$ cat config.mk
export PLATFORM = asap7
export DESIGN_NAME = video_timing_gen_flat
export DESIGN_NICKNAME = d
export VERILOG_FILES = /design/src/rtl/video_timing_pkg.sv /design/src/rtl/video_timing_if.sv /design/src/rtl/video_timing_gen_axis.sv /design/src/rtl/video_timing_gen.sv /design/src/flat_wrapper.sv
export SDC_FILE = /design/constraint.sdc
export NUM_CORES = 1
export LEC_CHECK = 0
export ABC_AREA = 1
export BUFFER_PORTS_ARGS = -buffer_cell BUFx2_ASAP7_75t_R
export CAP_MARGIN = 20
export CELL_PAD_IN_SITES_DETAIL_PLACEMENT = 2
export CELL_PAD_IN_SITES_GLOBAL_PLACEMENT = 2
export CORE_ASPECT_RATIO = 0.6
export CORE_MARGIN = 0.5
export CORE_UTILIZATION = 41
export CORNER = WC
export CTS_CLUSTER_SIZE = 14
export DETAILED_ROUTE_END_ITERATION = 16
export PLACE_DENSITY_LB_ADDON = 0.1
export SLEW_MARGIN = 0
export SYNTH_ARGS = -nofsm -noshare
export SYNTH_HDL_FRONTEND = slang
export SYNTH_SLANG_ARGS = --single-unit
$ cat constraint.sdc
# times in ps, capacitances in fF
create_clock -name clk40 -period 752 [get_ports clk40]
set_clock_uncertainty 20 [all_clocks]
set_input_delay 112.8 -clock clk40 [delete_from_list [all_inputs] [get_ports clk40]]
set_output_delay 112.8 -clock clk40 [all_outputs]
set_load 10 [all_outputs]
$ cat src/rtl/video_timing_pkg.sv
`default_nettype none
// +----------------------------------------------------------------------------+
// | Module   : video_timing_pkg                                                 |
// | Purpose  : Shared raster-timing types, standard mode constants and helpers  |
// |            for the video timing generator and its per-axis counters.        |
// | Contents : timing_t record {active, fp, sync, bp}, 800x600@60 and 640x480@60 |
// |            axis constants, total() helper returning the axis period.        |
// | Revision : 1.0 - initial release                                             |
// +----------------------------------------------------------------------------+
package video_timing_pkg;

  // One raster axis: visible span, front porch, sync width, back porch.
  typedef struct packed {
    int unsigned active;
    int unsigned fp;
    int unsigned sync;
    int unsigned bp;
  } timing_t;

  // 800x600@60, 40 MHz pixel clock.
  localparam timing_t c_SVGA_800X600_H = '{active: 800, fp: 40, sync: 128, bp: 88};
  localparam timing_t c_SVGA_800X600_V = '{active: 600, fp: 1,  sync: 4,   bp: 23};

  // 640x480@60, 25.175 MHz pixel clock.
  localparam timing_t c_VGA_640X480_H  = '{active: 640, fp: 16, sync: 96,  bp: 48};
  localparam timing_t c_VGA_640X480_V  = '{active: 480, fp: 10, sync: 2,   bp: 33};

  // Full axis period in pixels (horizontal) or lines (vertical).
  function automatic int unsigned total(timing_t t);
    return t.active + t.fp + t.sync + t.bp;
  endfunction

endpackage
`default_nettype wire

$ cat src/rtl/video_timing_if.sv
`default_nettype none
// +----------------------------------------------------------------------------+
// | Module   : video_timing_if                                                  |
// | Purpose  : Raster output bundle from the timing generator to the pixel      |
// |            pipeline.                                                        |
// | Ports    : hsync, vsync, videoActive, hPos[POS_W], vPos[POS_W], lineStart,  |
// |            frameStart, frameCount[FRAME_CNT_W]                              |
// |            master = generator side (drives), slave = consumer side.         |
// | Revision : 1.0 - initial release                                             |
// +----------------------------------------------------------------------------+
interface video_timing_if #(
  parameter int POS_W       = 11,
  parameter int FRAME_CNT_W = 8
);
  logic                   hsync;
  logic                   vsync;
  logic                   videoActive;
  logic [POS_W-1:0]       hPos;
  logic [POS_W-1:0]       vPos;
  logic                   lineStart;
  logic                   frameStart;
  logic [FRAME_CNT_W-1:0] frameCount;

  modport master (
    output hsync, vsync, videoActive, hPos, vPos, lineStart, frameStart, frameCount
  );

  modport slave (
    input  hsync, vsync, videoActive, hPos, vPos, lineStart, frameStart, frameCount
  );
endinterface
`default_nettype wire

$ cat src/rtl/video_timing_gen_axis.sv
`default_nettype none
// +----------------------------------------------------------------------------+
// | Module   : timing_axis                                                      |
// | Purpose  : One raster axis: wrapping position counter plus sync/active      |
// |            decode of the current count.                                     |
// | Ports    : clk40, resetN (sync, active-low), advance (count one step),      |
// |            clear (force to 0), cnt, wrap (cnt is last position),            |
// |            inSync (cnt inside sync window), active (cnt visible),           |
// |            pos (cnt while visible, else 0)                                  |
// | Revision : 1.0 - initial release                                             |
// +----------------------------------------------------------------------------+
module timing_axis
  import video_timing_pkg::*;
#(
  parameter timing_t TIMING = c_SVGA_800X600_H,
  parameter int      W      = 11
) (
  input  logic         clk40,
  input  logic         resetN,
  input  logic         advance,
  input  logic         clear,
  output logic [W-1:0] cnt,
  output logic         wrap,
  output logic         inSync,
  output logic         active,
  output logic [W-1:0] pos
);

  // Every bound is below total(), and the back porch is non-zero, so all of
  // them fit in W bits whenever 2**W >= total().
  localparam logic [W-1:0] c_LAST       = W'(total(TIMING) - 1);
  localparam logic [W-1:0] c_ACTIVE     = W'(TIMING.active);
  localparam logic [W-1:0] c_SYNC_START = W'(TIMING.active + TIMING.fp);
  localparam logic [W-1:0] c_SYNC_END   = W'(TIMING.active + TIMING.fp + TIMING.sync);

  logic [W-1:0] r_cnt;
  logic         w_wrap;
  logic         w_active;

  assign w_wrap   = (r_cnt == c_LAST);
  assign w_active = (r_cnt < c_ACTIVE);

  always_ff @(posedge clk40) begin
    if (!resetN || clear) begin
      r_cnt <= '0;
    end else if (advance) begin
      r_cnt <= w_wrap ? '0 : r_cnt + W'(1);
    end
  end

  assign cnt    = r_cnt;
  assign wrap   = w_wrap;
  assign inSync = (r_cnt >= c_SYNC_START) && (r_cnt < c_SYNC_END);
  assign active = w_active;
  assign pos    = w_active ? r_cnt : '0;

endmodule
`default_nettype wire

$ cat src/rtl/video_timing_gen.sv
`default_nettype none
// +----------------------------------------------------------------------------+
// | Module   : video_timing_gen                                                 |
// | Purpose  : Parametrised raster timing generator (hsync/vsync, active flag,  |
// |            pixel position, line/frame strobes, frame counter) with an       |
// |            output delay line for pipeline alignment.                        |
// | Ports    : clk40 (pixel clock), resetN (sync, active-low), enable (run;     |
// |            0 holds counters at origin), vid (video_timing_if.master)        |
// | Revision : 1.0 - initial release                                             |
// +----------------------------------------------------------------------------+
module video_timing_gen
  import video_timing_pkg::*;
#(
  parameter int unsigned H_ACTIVE    = 800,
  parameter int unsigned H_FP        = 40,
  parameter int unsigned H_SYNC      = 128,
  parameter int unsigned H_BP        = 88,
  parameter int unsigned V_ACTIVE    = 600,
  parameter int unsigned V_FP        = 1,
  parameter int unsigned V_SYNC      = 4,
  parameter int unsigned V_BP        = 23,
  parameter bit          HSYNC_POL   = 1'b1,
  parameter bit          VSYNC_POL   = 1'b1,
  parameter int          POS_W       = 11,
  parameter int          FRAME_CNT_W = 8,
  parameter int          OUT_DELAY   = 0
) (
  input  logic clk40,
  input  logic resetN,
  input  logic enable,
  video_timing_if.master vid
);

  localparam timing_t     c_H_TIMING = '{active: H_ACTIVE, fp: H_FP, sync: H_SYNC, bp: H_BP};
  localparam timing_t     c_V_TIMING = '{active: V_ACTIVE, fp: V_FP, sync: V_SYNC, bp: V_BP};
  localparam int unsigned c_H_TOTAL  = total(c_H_TIMING);
  localparam int unsigned c_V_TOTAL  = total(c_V_TIMING);

  // Elaboration-time parameter checks.
  if ((64'd1 << POS_W) < 64'(c_H_TOTAL) || (64'd1 << POS_W) < 64'(c_V_TOTAL)) begin : g_err_pos_w
    $error("video_timing_gen: POS_W too narrow for H_TOTAL/V_TOTAL");
  end
  if (OUT_DELAY < 0 || OUT_DELAY > 7) begin : g_err_delay
    $error("video_timing_gen: OUT_DELAY must be 0..7");
  end
  if (H_FP == 0 || H_SYNC == 0 || H_BP == 0 || V_FP == 0 || V_SYNC == 0 || V_BP == 0) begin : g_err_porch
    $error("video_timing_gen: porch and sync parameters must be non-zero");
  end

  typedef struct packed {
    logic                   hsync;
    logic                   vsync;
    logic                   videoActive;
    logic [POS_W-1:0]       hPos;
    logic [POS_W-1:0]       vPos;
    logic                   lineStart;
    logic                   frameStart;
    logic [FRAME_CNT_W-1:0] frameCount;
  } vec_t;

  logic [POS_W-1:0]       w_hCnt, w_vCnt, w_hPos, w_vPos;
  logic                   w_hWrap, w_vWrap, w_hSync, w_vSync, w_hActive, w_vActive;
  logic [FRAME_CNT_W-1:0] r_frameCount;
  vec_t                   w_rstVec, w_decVec, r_dec, w_out;

  timing_axis #(.TIMING(c_H_TIMING), .W(POS_W)) u_hAxis (
    .clk40   (clk40),
    .resetN  (resetN),
    .advance (enable),
    .clear   (!enable),
    .cnt     (w_hCnt),
    .wrap    (w_hWrap),
    .inSync  (w_hSync),
    .active  (w_hActive),
    .pos     (w_hPos)
  );

  // The line counter steps only on the last pixel of a line.
  timing_axis #(.TIMING(c_V_TIMING), .W(POS_W)) u_vAxis (
    .clk40   (clk40),
    .resetN  (resetN),
    .advance (enable && w_hWrap),
    .clear   (!enable),
    .cnt     (w_vCnt),
    .wrap    (w_vWrap),
    .inSync  (w_vSync),
    .active  (w_vActive),
    .pos     (w_vPos)
  );

  // Completed-frame count: bumps on the edge that wraps both counters.
  always_ff @(posedge clk40) begin
    if (!resetN) begin
      r_frameCount <= '0;
    end else if (enable && w_hWrap && w_vWrap) begin
      r_frameCount <= r_frameCount + FRAME_CNT_W'(1);
    end
  end

  // Decode of the current (h,v). While disabled the inactive vector is sent,
  // carrying the held frame count so consumers never see it jump.
  always_comb begin
    w_rstVec       = '0;
    w_rstVec.hsync = ~HSYNC_POL;
    w_rstVec.vsync = ~VSYNC_POL;

    w_decVec            = w_rstVec;
    w_decVec.frameCount = r_frameCount;
    if (enable) begin
      w_decVec.hsync       = w_hSync ? HSYNC_POL : ~HSYNC_POL;
      w_decVec.vsync       = w_vSync ? VSYNC_POL : ~VSYNC_POL;
      w_decVec.videoActive = w_hActive && w_vActive;
      w_decVec.hPos        = w_hPos;
      w_decVec.vPos        = w_vPos;
      w_decVec.lineStart   = (w_hCnt == '0);
      w_decVec.frameStart  = (w_hCnt == '0) && (w_vCnt == '0);
    end
  end

  // Output register: gives the base one-cycle latency.
  always_ff @(posedge clk40) begin
    if (!resetN) begin
      r_dec <= w_rstVec;
    end else begin
      r_dec <= w_decVec;
    end
  end

  // Optional alignment delay; every stage flushes to inactive on reset.
  if (OUT_DELAY == 0) begin : g_bypass
    assign w_out = r_dec;
  end else begin : g_delay
    for (genvar i = 0; i < OUT_DELAY; i++) begin : g_stage
      vec_t r_q;
      vec_t w_d;
      if (i == 0) begin : g_src
        assign w_d = r_dec;
      end else begin : g_src
        assign w_d = g_stage[i-1].r_q;
      end
      always_ff @(posedge clk40) begin
        if (!resetN) begin
          r_q <= w_rstVec;
        end else begin
          r_q <= w_d;
        end
      end
    end
    assign w_out = g_stage[OUT_DELAY-1].r_q;
  end

  assign vid.hsync       = w_out.hsync;
  assign vid.vsync       = w_out.vsync;
  assign vid.videoActive = w_out.videoActive;
  assign vid.hPos        = w_out.hPos;
  assign vid.vPos        = w_out.vPos;
  assign vid.lineStart   = w_out.lineStart;
  assign vid.frameStart  = w_out.frameStart;
  assign vid.frameCount  = w_out.frameCount;

endmodule
`default_nettype wire

$ cat src/flat_wrapper.sv
// flat-port wrapper written by rule: the top's interface ports become plain ports
module video_timing_gen_flat import video_timing_pkg::*;
#(
  parameter int unsigned H_ACTIVE    = 800,
  parameter int unsigned H_FP        = 40,
  parameter int unsigned H_SYNC      = 128,
  parameter int unsigned H_BP        = 88,
  parameter int unsigned V_ACTIVE    = 600,
  parameter int unsigned V_FP        = 1,
  parameter int unsigned V_SYNC      = 4,
  parameter int unsigned V_BP        = 23,
  parameter bit          HSYNC_POL   = 1'b1,
  parameter bit          VSYNC_POL   = 1'b1,
  parameter int          POS_W       = 11,
  parameter int          FRAME_CNT_W = 8,
  parameter int          OUT_DELAY   = 0
)
  (clk40, resetN, enable, vid_hsync, vid_vsync, vid_videoActive, vid_hPos, vid_vPos, vid_lineStart, vid_frameStart, vid_frameCount);
  video_timing_if #(.POS_W(POS_W), .FRAME_CNT_W(FRAME_CNT_W)) vid_i ();
  input  logic clk40;
  input  logic resetN;
  input  logic enable;
  output wire logic [$bits(vid_i.hsync)-1:0] vid_hsync;
  output wire logic [$bits(vid_i.vsync)-1:0] vid_vsync;
  output wire logic [$bits(vid_i.videoActive)-1:0] vid_videoActive;
  output wire logic [$bits(vid_i.hPos)-1:0] vid_hPos;
  output wire logic [$bits(vid_i.vPos)-1:0] vid_vPos;
  output wire logic [$bits(vid_i.lineStart)-1:0] vid_lineStart;
  output wire logic [$bits(vid_i.frameStart)-1:0] vid_frameStart;
  output wire logic [$bits(vid_i.frameCount)-1:0] vid_frameCount;
  assign vid_hsync = vid_i.hsync;
  assign vid_vsync = vid_i.vsync;
  assign vid_videoActive = vid_i.videoActive;
  assign vid_hPos = vid_i.hPos;
  assign vid_vPos = vid_i.vPos;
  assign vid_lineStart = vid_i.lineStart;
  assign vid_frameStart = vid_i.frameStart;
  assign vid_frameCount = vid_i.frameCount;
  video_timing_gen #(.H_ACTIVE(H_ACTIVE), .H_FP(H_FP), .H_SYNC(H_SYNC), .H_BP(H_BP), .V_ACTIVE(V_ACTIVE), .V_FP(V_FP), .V_SYNC(V_SYNC), .V_BP(V_BP), .HSYNC_POL(HSYNC_POL), .VSYNC_POL(VSYNC_POL), .POS_W(POS_W), .FRAME_CNT_W(FRAME_CNT_W), .OUT_DELAY(OUT_DELAY)) u_core (.clk40(clk40), .resetN(resetN), .enable(enable), .vid(vid_i));
endmodule
==> impl_metrics.toml, run 1 <==
[synthesis]
yosys-top-cells-area = "DFFHQNx1, NOR2x1, INVx1"
synth_seq_cells = 65
ys_seq_area_frac = 0.432
synth_area_um2 = 43.9
synth_warnings = 1
yosysTopAreaCellShare = 0.432
ys_types = 31
yosysTopAreaCell = "DFFHQNx1"
syn_inst = 342
synth_area_per_cell_um2 = 0.128

[hold_path]
min_from = "resetN"
hold_depth = 2
hp-class = "in -> reg"

[clock_network]
cts_hold_buf = 0
cts_tree = "done"
htree_num_levels = 3
cts_root_buf = "BUFx4"
cts_resized = 0
cts_num_sinks = 65
cts_buffer_depth = 2
postCtsSetupBuffers = 0
cts-buffers-inserted = 9
clk_pin_slew_ps = 31
clk_latency_ps = 88

[drt]
ant_nets = 0
m4_length_um = 42
vias = 2659
remaining_drc_errors = 0
wirelength_um = 768
drt-m2-wl_um = 410
dr.pass1.iters = 4
drt-initial-drc-count = 19
wl_m3_um = 297
vias_per_cell = 6.02
wl_per_cell_um = 1.74

[layout]
syn_to_final_growth_pct = 10.9
antennaDiodeCount = 0
layout-drive-gt1-share = 0.271
fin_nets = 383
design_area_um2 = 48.7

[timing]
max_slew_margin = 0.552
hold_violations = 0
slew_violations = 0
rsz0062_at_grt = "false"
whs_ps = 35.5
layout_setup_ws_ps = 273
setup_viol = 0
fin_crit_sh = 0.637
max_freq_mhz = 2090
setup_tns_ps = 0
worst_pin_slew_ps = 143
fin_crit_ps = 479

[pwr]
powerDensity_nw_per_um2 = 2850
p_total_uw = 139
ir_drop_v = 0.000929
p_leak_nw = 613

[critical_path]
r2r_start = "u_core.u_hAxis.cnt[0]"
start_kind = "flop"
cp_data_required_time_ps = 800
end_kind = "flop"
arrival_ps = 527
path_max_fanout = 15
path_class = "reg -> reg"
startpoint = "u_core.u_hAxis.cnt[0]"
r2r_cells = 7

[floorplanning]
fp-row-count = 29
die_area_um2 = 129
die_w_um = 14.4
fp.dieH_um = 9.01
ios = 38
core_um2 = 104
start_util = 0.422

[placed_design]
gp_congestion = 0.517
port_buffers = 37
place_ws_ps = 249
place_area_um2 = 47.2
dp_hpwl_um = 602

[global_routing]
grt_max_degree = 17
grt_use_total = 0.0810
grt_first_pass_wirelength_um = 1280
grt_pass1_vias = 2614
grt-ovfl-total = 0

[run]
cap_viol_max_count = 0

[run_status]
status = "finished, final reports clean"
==> cell type report <==
class / instances / area [um2]
Multi-Input combinational cell: 198 / 20.7
Timing Repair Buffer: 38 / 2.77
Clock buffer: 13 / 1.34
Tie cell: 2 / 0.0875
Fill cell: 698 / 55.3
Tap cell: 58 / 1.69
Clock inverter: 2 / 0.146
Inverter: 66 / 3.00
Sequential cell: 65 / 19.0
==> cells in the final DEF, fill, tap and decap left out, drive strengths merged <==
| master | n |
|---|---|
| XOR2 | 5 |
| INV | 68 |
| OA21 | 7 |
| NAND2 | 24 |
| OA211 | 2 |
| AND5 | 1 |
| NAND3 | 7 |
| AO21 | 16 |
| OR2 | 1 |
| OAI21 | 10 |
| OR4 | 3 |
| NOR2 | 65 |
| AOI211 | 1 |
| NOR3 | 7 |
| BUF | 51 |
| AND4 | 1 |
| AND3 | 14 |
| OR3 | 4 |
| AOI21 | 15 |
| DFFHQN | 65 |
| TIELO | 2 |
| AND2 | 15 |
==> per-stage QoR <==
step                      utilization  cells
after floorplan                     -    343
after CTS                       0.468    442
after global routing            0.468    442
final                           0.468    442
after global placement          0.454    427
after detailed placement        0.454    427
==> routing by layer <==
| layer | vias up | share of wire | track usage |
|---|---|---|---|
| M1 | 1119 | - | - |
| M2 | 1442 | 0.53 | 0.213 |
| M3 | 69 | 0.39 | 0.129 |
| M4 | 29 | 0.055 | 0.0340 |
| M5 | 0 | 0.022 | 0.0214 |
| M6 | 0 | 0 | 0 |
| M7 | - | 0 | 0 |
==> power breakdown <==
| group | internal (mW) | total [mW] | switching (mW) |
|---|---|---|---|
| clock | 0.0243 | 0.0512 | 0.0269 |
| combinational | 0.00133 | 0.00626 | 0.00450 |
| sequential | 0.0807 | 0.0812 | 0.000293 |
==> cell usage after synthesis (all sizes together) <==
master / count
AND5: 1
OA211: 2
NOR3: 7
AND4: 1
AND3: 14
AOI211: 1
OAI21: 10
DFFHQN: 65
NAND2: 24
NAND3: 7
BUF: 12
OR4: 3
XOR2: 5
AOI21: 15
AND2: 15
OR3: 4
OR2: 1
TIELO: 1
NOR2: 65
INV: 66
OA21: 7
AO21: 16
==> sequential cells by signal, indices dropped and copies added (netlist names) <==
signal	cells
u_core.vid.vsync	1
u_core.u_vAxis.cnt	11
u_core.vid.frameCount	8
u_core.vid.lineStart	1
u_core.vid.vPos	11
u_core.vid.videoActive	1
u_core.r_frameCount	8
u_core.vid.hsync	1
u_core.vid.hPos	11
u_core.vid.frameStart	1
u_core.u_hAxis.cnt	11
==> critical path: stages, from the launching register on <==
cell      delay (ps)
DFFHQNx1         108
NOR2x2            46
NAND2x2           36
NOR2x2            33
NAND2x2           79
NOR2x1            59
AO21x1            56
NOR2x2            16
==> logic make-up (layout without fill, tap and decap cells) <==
family                    count (synthesis)  after routing  synth area share
and+or+nand+nor                         142            142             0.329
buffers and inverters                    78            119            0.0960
DFF                                      65             65             0.432
AOI/OAI and AO/OA                        51             51             0.124
xor gates and xnor gates                  5              5            0.0183
other                                     1              2          0.000997
==> path summary, 6_finish.rpt <==
check / slack (ps) / to
setup / recovery: 273 / u_core.u_vAxis.cnt[7]
setup reg to reg: 273 / u_core.u_vAxis.cnt[7]
hold / removal: 35 / u_core.u_hAxis.cnt[0]
hold reg to reg: 72 / u_core.vid.hPos[1]
(Power assumes the default switching activity.)
==> run 2, diff against run 1 <==
--- a/config.mk
+++ b/config.mk
@@ -5,14 +5,14 @@
 export SDC_FILE = /design/constraint.sdc
 export NUM_CORES = 1
 export LEC_CHECK = 0
-export ABC_AREA = 1
+export ABC_AREA = 0
 export BUFFER_PORTS_ARGS = -buffer_cell BUFx2_ASAP7_75t_R
 export CAP_MARGIN = 20
 export CELL_PAD_IN_SITES_DETAIL_PLACEMENT = 2
 export CELL_PAD_IN_SITES_GLOBAL_PLACEMENT = 2
 export CORE_ASPECT_RATIO = 0.6
 export CORE_MARGIN = 0.5
-export CORE_UTILIZATION = 41
+export CORE_UTILIZATION = 34
 export CORNER = WC
 export CTS_CLUSTER_SIZE = 14
 export DETAILED_ROUTE_END_ITERATION = 16
==> constraint.sdc (replaced) <==
# times in ps, capacitances in fF
create_clock -name clk40 -period 390 [get_ports clk40]
set_clock_uncertainty 20 [all_clocks]
set_input_delay 58.5 -clock clk40 [delete_from_list [all_inputs] [get_ports clk40]]
set_output_delay 58.5 -clock clk40 [all_outputs]
set_load 10 [all_outputs]
==> impl_metrics.toml, run 2 <==
[run_status]
status = "finished, violations left"
violations = "negative setup slack"

[critical_path]
critPathBufInv = 2
slowest_stage = "DFFHQNx1"
cpPeakStageDelay_ps = 86
path_max_fanout = 3
r2r_cells = 7
cp_data_required_time_ps = 438
crit_top_cell = "BUFx3"
start_kind = "flop"
crit_family = "simple AND/OR/NAND/NOR gates"
worstPathCellList = "OR4x2 > OR3x1 > BUFx3 > OR4x1 > BUFx3 > NAND2x1 > AND3x1"
end_kind = "flop"
arrival_ps = 504
path_class = "reg -> reg"
crit_cells = 7

[drt]
wl_per_cell_um = 1.67
wirelength_um = 736
drt-m2-wl_um = 372
ant_nets = 0
top_layer = "M5"
m4_length_um = 47
vias_per_cell = 5.81
remaining_drc_errors = 0
wl_m3_um = 297
drt-initial-drc-count = 63
vias = 2568
dr.pass1.iters = 3

[placed_design]
place_ws_ps = -65.7
port_buffers = 37
gp_congestion = 0.534
dp_cells = 419
place_area_um2 = 45.2
dp_hpwl_um = 562

[pwr]
p_total_uw = 293
ir_drop_v = 0.00157
p_leak_nw = 683
powerDensity_nw_per_um2 = 6040

[clock_network]
clk_latency_ps = 89
cts_buffer_depth = 2
cts_num_sinks = 65
cts-buffers-inserted = 9
cts_root_buf = "BUFx4"
clk_pin_slew_ps = 32
cts_tree = "done"
htree_num_levels = 3

[floorplanning]
die_w_um = 14.6
fp-row-count = 30
start_util = 0.345
core_um2 = 110
die_area_um2 = 134
ios = 38
fp.dieH_um = 9.18

[timing]
max_slew_margin = 0.700
hold_violations = 0
slew_violations = 0
fin_crit_ps = 456
layout_setup_ws_ps = -65.6
setup_tns_ps = -958
setup_viol = 27
max_freq_mhz = 2190
rsz0062_at_grt = "true"
worst_pin_slew_ps = 96.0
fin_crit_sh = 1.17

[synthesis]
synth.most_common_cell = "DFFHQNx1"
ys_seq_area_frac = 0.500
synth_seq_cells = 65
ys_types = 26
yosysTopAreaCell = "DFFHQNx1"
yosys-top-cells-area = "DFFHQNx1, NOR2x1, AND3x1"
synth_area_um2 = 37.9
synthTopCellsByCount = "DFFHQNx1, INVx1, NOR2x1"
synthArstFlopShare = 0
yosysTopAreaCellShare = 0.500
synth_area_per_cell_um2 = 0.133
synth_warnings = 1
syn_inst = 284
synth_flop_cell = "DFFHQNx1"

[run]
cap_viol_max_count = 0

[hold_path]
hp-class = "in -> reg"
hold_depth = 3

[layout]
multi_input_area_um2 = 15.8
design_area_um2 = 48.5
antennaDiodeCount = 0
fillers = 696
layout-drive-gt1-share = 0.398
fin_nets = 381
register_area_um2 = 19.0
syn_to_final_growth_pct = 27.8
final_common_cell = "BUFx2"
layout_common_cells = "BUFx2, DFFHQNx1, INVx1"
final_cells = 442

[global_routing]
grt_use_total = 0.0709
grt_pass1_vias = 2589
grt_max_degree = 11
grt-ovfl-total = 0
grt_first_pass_wirelength_um = 1200
==> run 2: kinds of logic after synthesis <==
family	after synthesis	share of synthesized area
and+or+nand+nor	128	0.315
DFF	65	0.500
buffers and inverters	63	0.0915
AOI/OAI and AO/OA	17	0.0500
xor gates and xnor gates	10	0.0427
other	1	0.00115
==> run 2: metal layers <==
metal,GRT usage,vias to the layer above
M7,0,-
M6,0,0
M5,0.0207,0
M4,0.0347,26
M3,0.114,90
M2,0.181,1360
M1,-,1092
==> run 2: tightest hold or removal path: cells and delay by family <==
| kind | cells | cell delay, ps |
|---|---|---|
| buffers and inverters | 2 | 53 |
| and+or+nand+nor | 1 | 25 |
==> run 2: area by class of cell <==
| type | instances | area share |
|---|---|---|
| repair buffers | 101 | 0.166 |
| tie cells | 2 | 0.00181 |
| multi-input cells | 155 | 0.325 |
| clock buffers | 15 | 0.0397 |
| inverters | 44 | 0.0397 |
| well taps | 60 | 0.0361 |
| flip-flops and latches | 65 | 0.391 |
==> run 2: path summary, 6_finish.rpt <==
check | start | endpoint | slack [ps]
worst max-delay path | u_core.u_hAxis.cnt[0] | u_core.r_frameCount[5] | -66
worst max register to register | u_core.u_hAxis.cnt[0] | u_core.r_frameCount[5] | -66
worst min-delay path | resetN | u_core.u_hAxis.cnt[0] | 4
worst min register to register | u_core.r_frameCount[6] | u_core.vid.frameCount[6] | 76
==> run 2: stage by stage <==
step,util,hold WS [ps]
floorplan,-,41.4
global placement,0.412,73.4
detailed placement,0.412,73.5
CTS,0.434,1.64
global route,0.441,0.215
finish,0.441,4.05
==> run 2: what timing repair did <==
action / CTS / global route
pin swaps: 9 / 9
gates resized for setup: 5 / 17
setup buffers: 4 / 2
endpoints found under the setup margin: 32 / 34
endpoints found under the hold margin: 1 / 0
hold buffers: 1 / 0
cloned: 0 / 1
==> run 2: power breakdown <==
group	internal [mW]	leakage [nW]	switching, mW	total (mW)
Clock	0.0714	34.7	0.0522	0.124
Combinational	0.00430	484	0.00839	0.0132
Sequential	0.156	165	0.000334	0.156
Total	0.231	683	0.0609	0.293
==> run 3, diff against run 2 <==
--- a/config.mk
+++ b/config.mk
@@ -16,6 +16,7 @@
 export CORNER = WC
 export CTS_CLUSTER_SIZE = 14
 export DETAILED_ROUTE_END_ITERATION = 16
+export GPL_TIMING_DRIVEN = 0
 export PLACE_DENSITY_LB_ADDON = 0.1
 export SLEW_MARGIN = 0
 export SYNTH_ARGS = -nofsm -noshare
==> impl_metrics.toml, run 3 (synthesized netlist as in run 2, its figures left out) <==
[run_status]
status = "finished, violations left"
violations = "negative setup slack"

[critical_path]
path_class = "reg -> reg"
r2r_start = "u_core.u_hAxis.cnt[1]"
start_kind = "flop"
startpoint = "u_core.u_hAxis.cnt[1]"
cp_data_required_time_ps = 441
end_kind = "flop"
path_max_fanout = 3
arrival_ps = 518

[layout]
final_cells = 445
design_area_um2 = 48.4
syn_to_final_growth_pct = 27.8
antennaDiodeCount = 0
fin_nets = 385
layout-drive-gt1-share = 0.390
layout_common_cells = "BUFx2, DFFHQNx1, INVx1"
final_common_cell = "BUFx2"

[global_routing]
grt_first_pass_wirelength_um = 1170
grt_pass1_vias = 2443
grt-ovfl-total = 0
grt_use_total = 0.0699
grt_max_degree = 11

[pwr]
p_clk_frac = 0.404
ir_drop_v = 0.00163
internal-power_uw = 221
p_leak_nw = 687
seq_power_share = 0.554
powerDensity_nw_per_um2 = 5830
swShare = 0.214
netSwitchingPower_uw = 60.4
comb_power_share = 0.043
p_total_uw = 282

[floorplanning]
fp.dieH_um = 9.18
core_um2 = 110
die_w_um = 14.6
die_area_um2 = 134
fp-row-count = 30
start_util = 0.345
ios = 38

[placed_design]
dp_cells = 382
gp_congestion = 0.517
place_area_um2 = 42.5
dp_hpwl_um = 509
place_ws_ps = -122
port_buffers = 37

[drt]
drt-initial-drc-count = 29
drt-m2-wl_um = 374
m4_length_um = 37
wirelength_um = 755
vias_per_cell = 5.78
wl_m3_um = 323
ant_nets = 0
vias = 2574
dr.pass1.iters = 4
wl_per_cell_um = 1.70
remaining_drc_errors = 0

[clock_network]
clk_pin_slew_ps = 33
htree_num_levels = 3
cts_buffer_depth = 2
cts_num_sinks = 65
clk_latency_ps = 90
cts_tree = "done"
cts-buffers-inserted = 9
cts_root_buf = "BUFx4"

[run]
cap_viol_max_count = 0

[timing]
layout_setup_ws_ps = -76.8
fin_crit_sh = 1.20
fin_crit_ps = 467
slew_violations = 0
worst_pin_slew_ps = 133
max_slew_margin = 0.584
max_freq_mhz = 2140
rsz0062_at_grt = "true"
setup_viol = 24
hold_violations = 0

[hold_path]
hp-class = "in -> reg"
min_from = "resetN"
[run 3: final timing paths]
kind	end	slack [ps]	cells past startpoint
max	u_core.u_hAxis.cnt[9]	-77	6
min	u_core.vid.lineStart	19	3
max reg2reg	u_core.u_hAxis.cnt[9]	-77	6
min reg2reg	u_core.vid.vPos[0]	67	1
[run 3: layout make-up]
class / count / area, um2
Clock inverter: 1 / 0.0729
Tie cell: 2 / 0.0875
Clock buffer: 13 / 1.65
Inverter: 44 / 1.92
Fill cell: 707 / 61.4
Buffer: 17 / 1.84
Sequential cell: 65 / 19.0
Timing Repair Buffer: 88 / 6.65
Tap cell: 60 / 1.75
Multi-Input combinational cell: 155 / 15.5
[run 3: what timing repair did]
item | in CTS | in global routing
cloned | 0 | 1
pin swaps | 14 | 19
gates resized for setup | 10 | 16
endpoints found under the setup margin | 35 | 35
setup buffers | 19 | 29
hold buffers | 1 | 1
endpoints found under the hold margin | 1 | 1
[run 3: worst max-delay path, cell delays in order (launching register included)]
cell	delay, ps
DFFHQNx1	91
OR4x2	81
OR5x2	94
BUFx3	36
OR3x1	47
XOR2x2	51
AND2x2	27
[run 3: metrics by stage]
stage,utilization,hold WS (ps),setup TNS (ps)
detailed placement,0.387,74.7,-2105
finish,0.441,18.8,-1324
floorplan,-,41.4,-1373
global route,0.441,17.3,-1542
global placement,0.387,72.5,-2095
CTS,0.417,1.12,-1607
[run 3: power groups by stage]
stage | registers, mW | clock network [mW] | logic (mW)
floorplan | 0.162 | 0 | 0.00899
finish | 0.156 | 0.114 | 0.0121
global placement | 0.162 | 0 | 0.0116
detailed placement | 0.162 | 0 | 0.0116
CTS | 0.156 | 0.117 | 0.0122
global route | 0.156 | 0.121 | 0.0126
[run 3: metal layers]
| layer | vias to the layer above | GRT usage | share of wire |
|---|---|---|---|
| M1 | 1100 | - | - |
| M2 | 1379 | 0.177 | 0.50 |
| M3 | 67 | 0.115 | 0.43 |
| M4 | 28 | 0.0317 | 0.049 |
| M5 | 0 | 0.0226 | 0.026 |
| M6 | 0 | 0 | 0 |
| M7 | - | 0 | 0 |
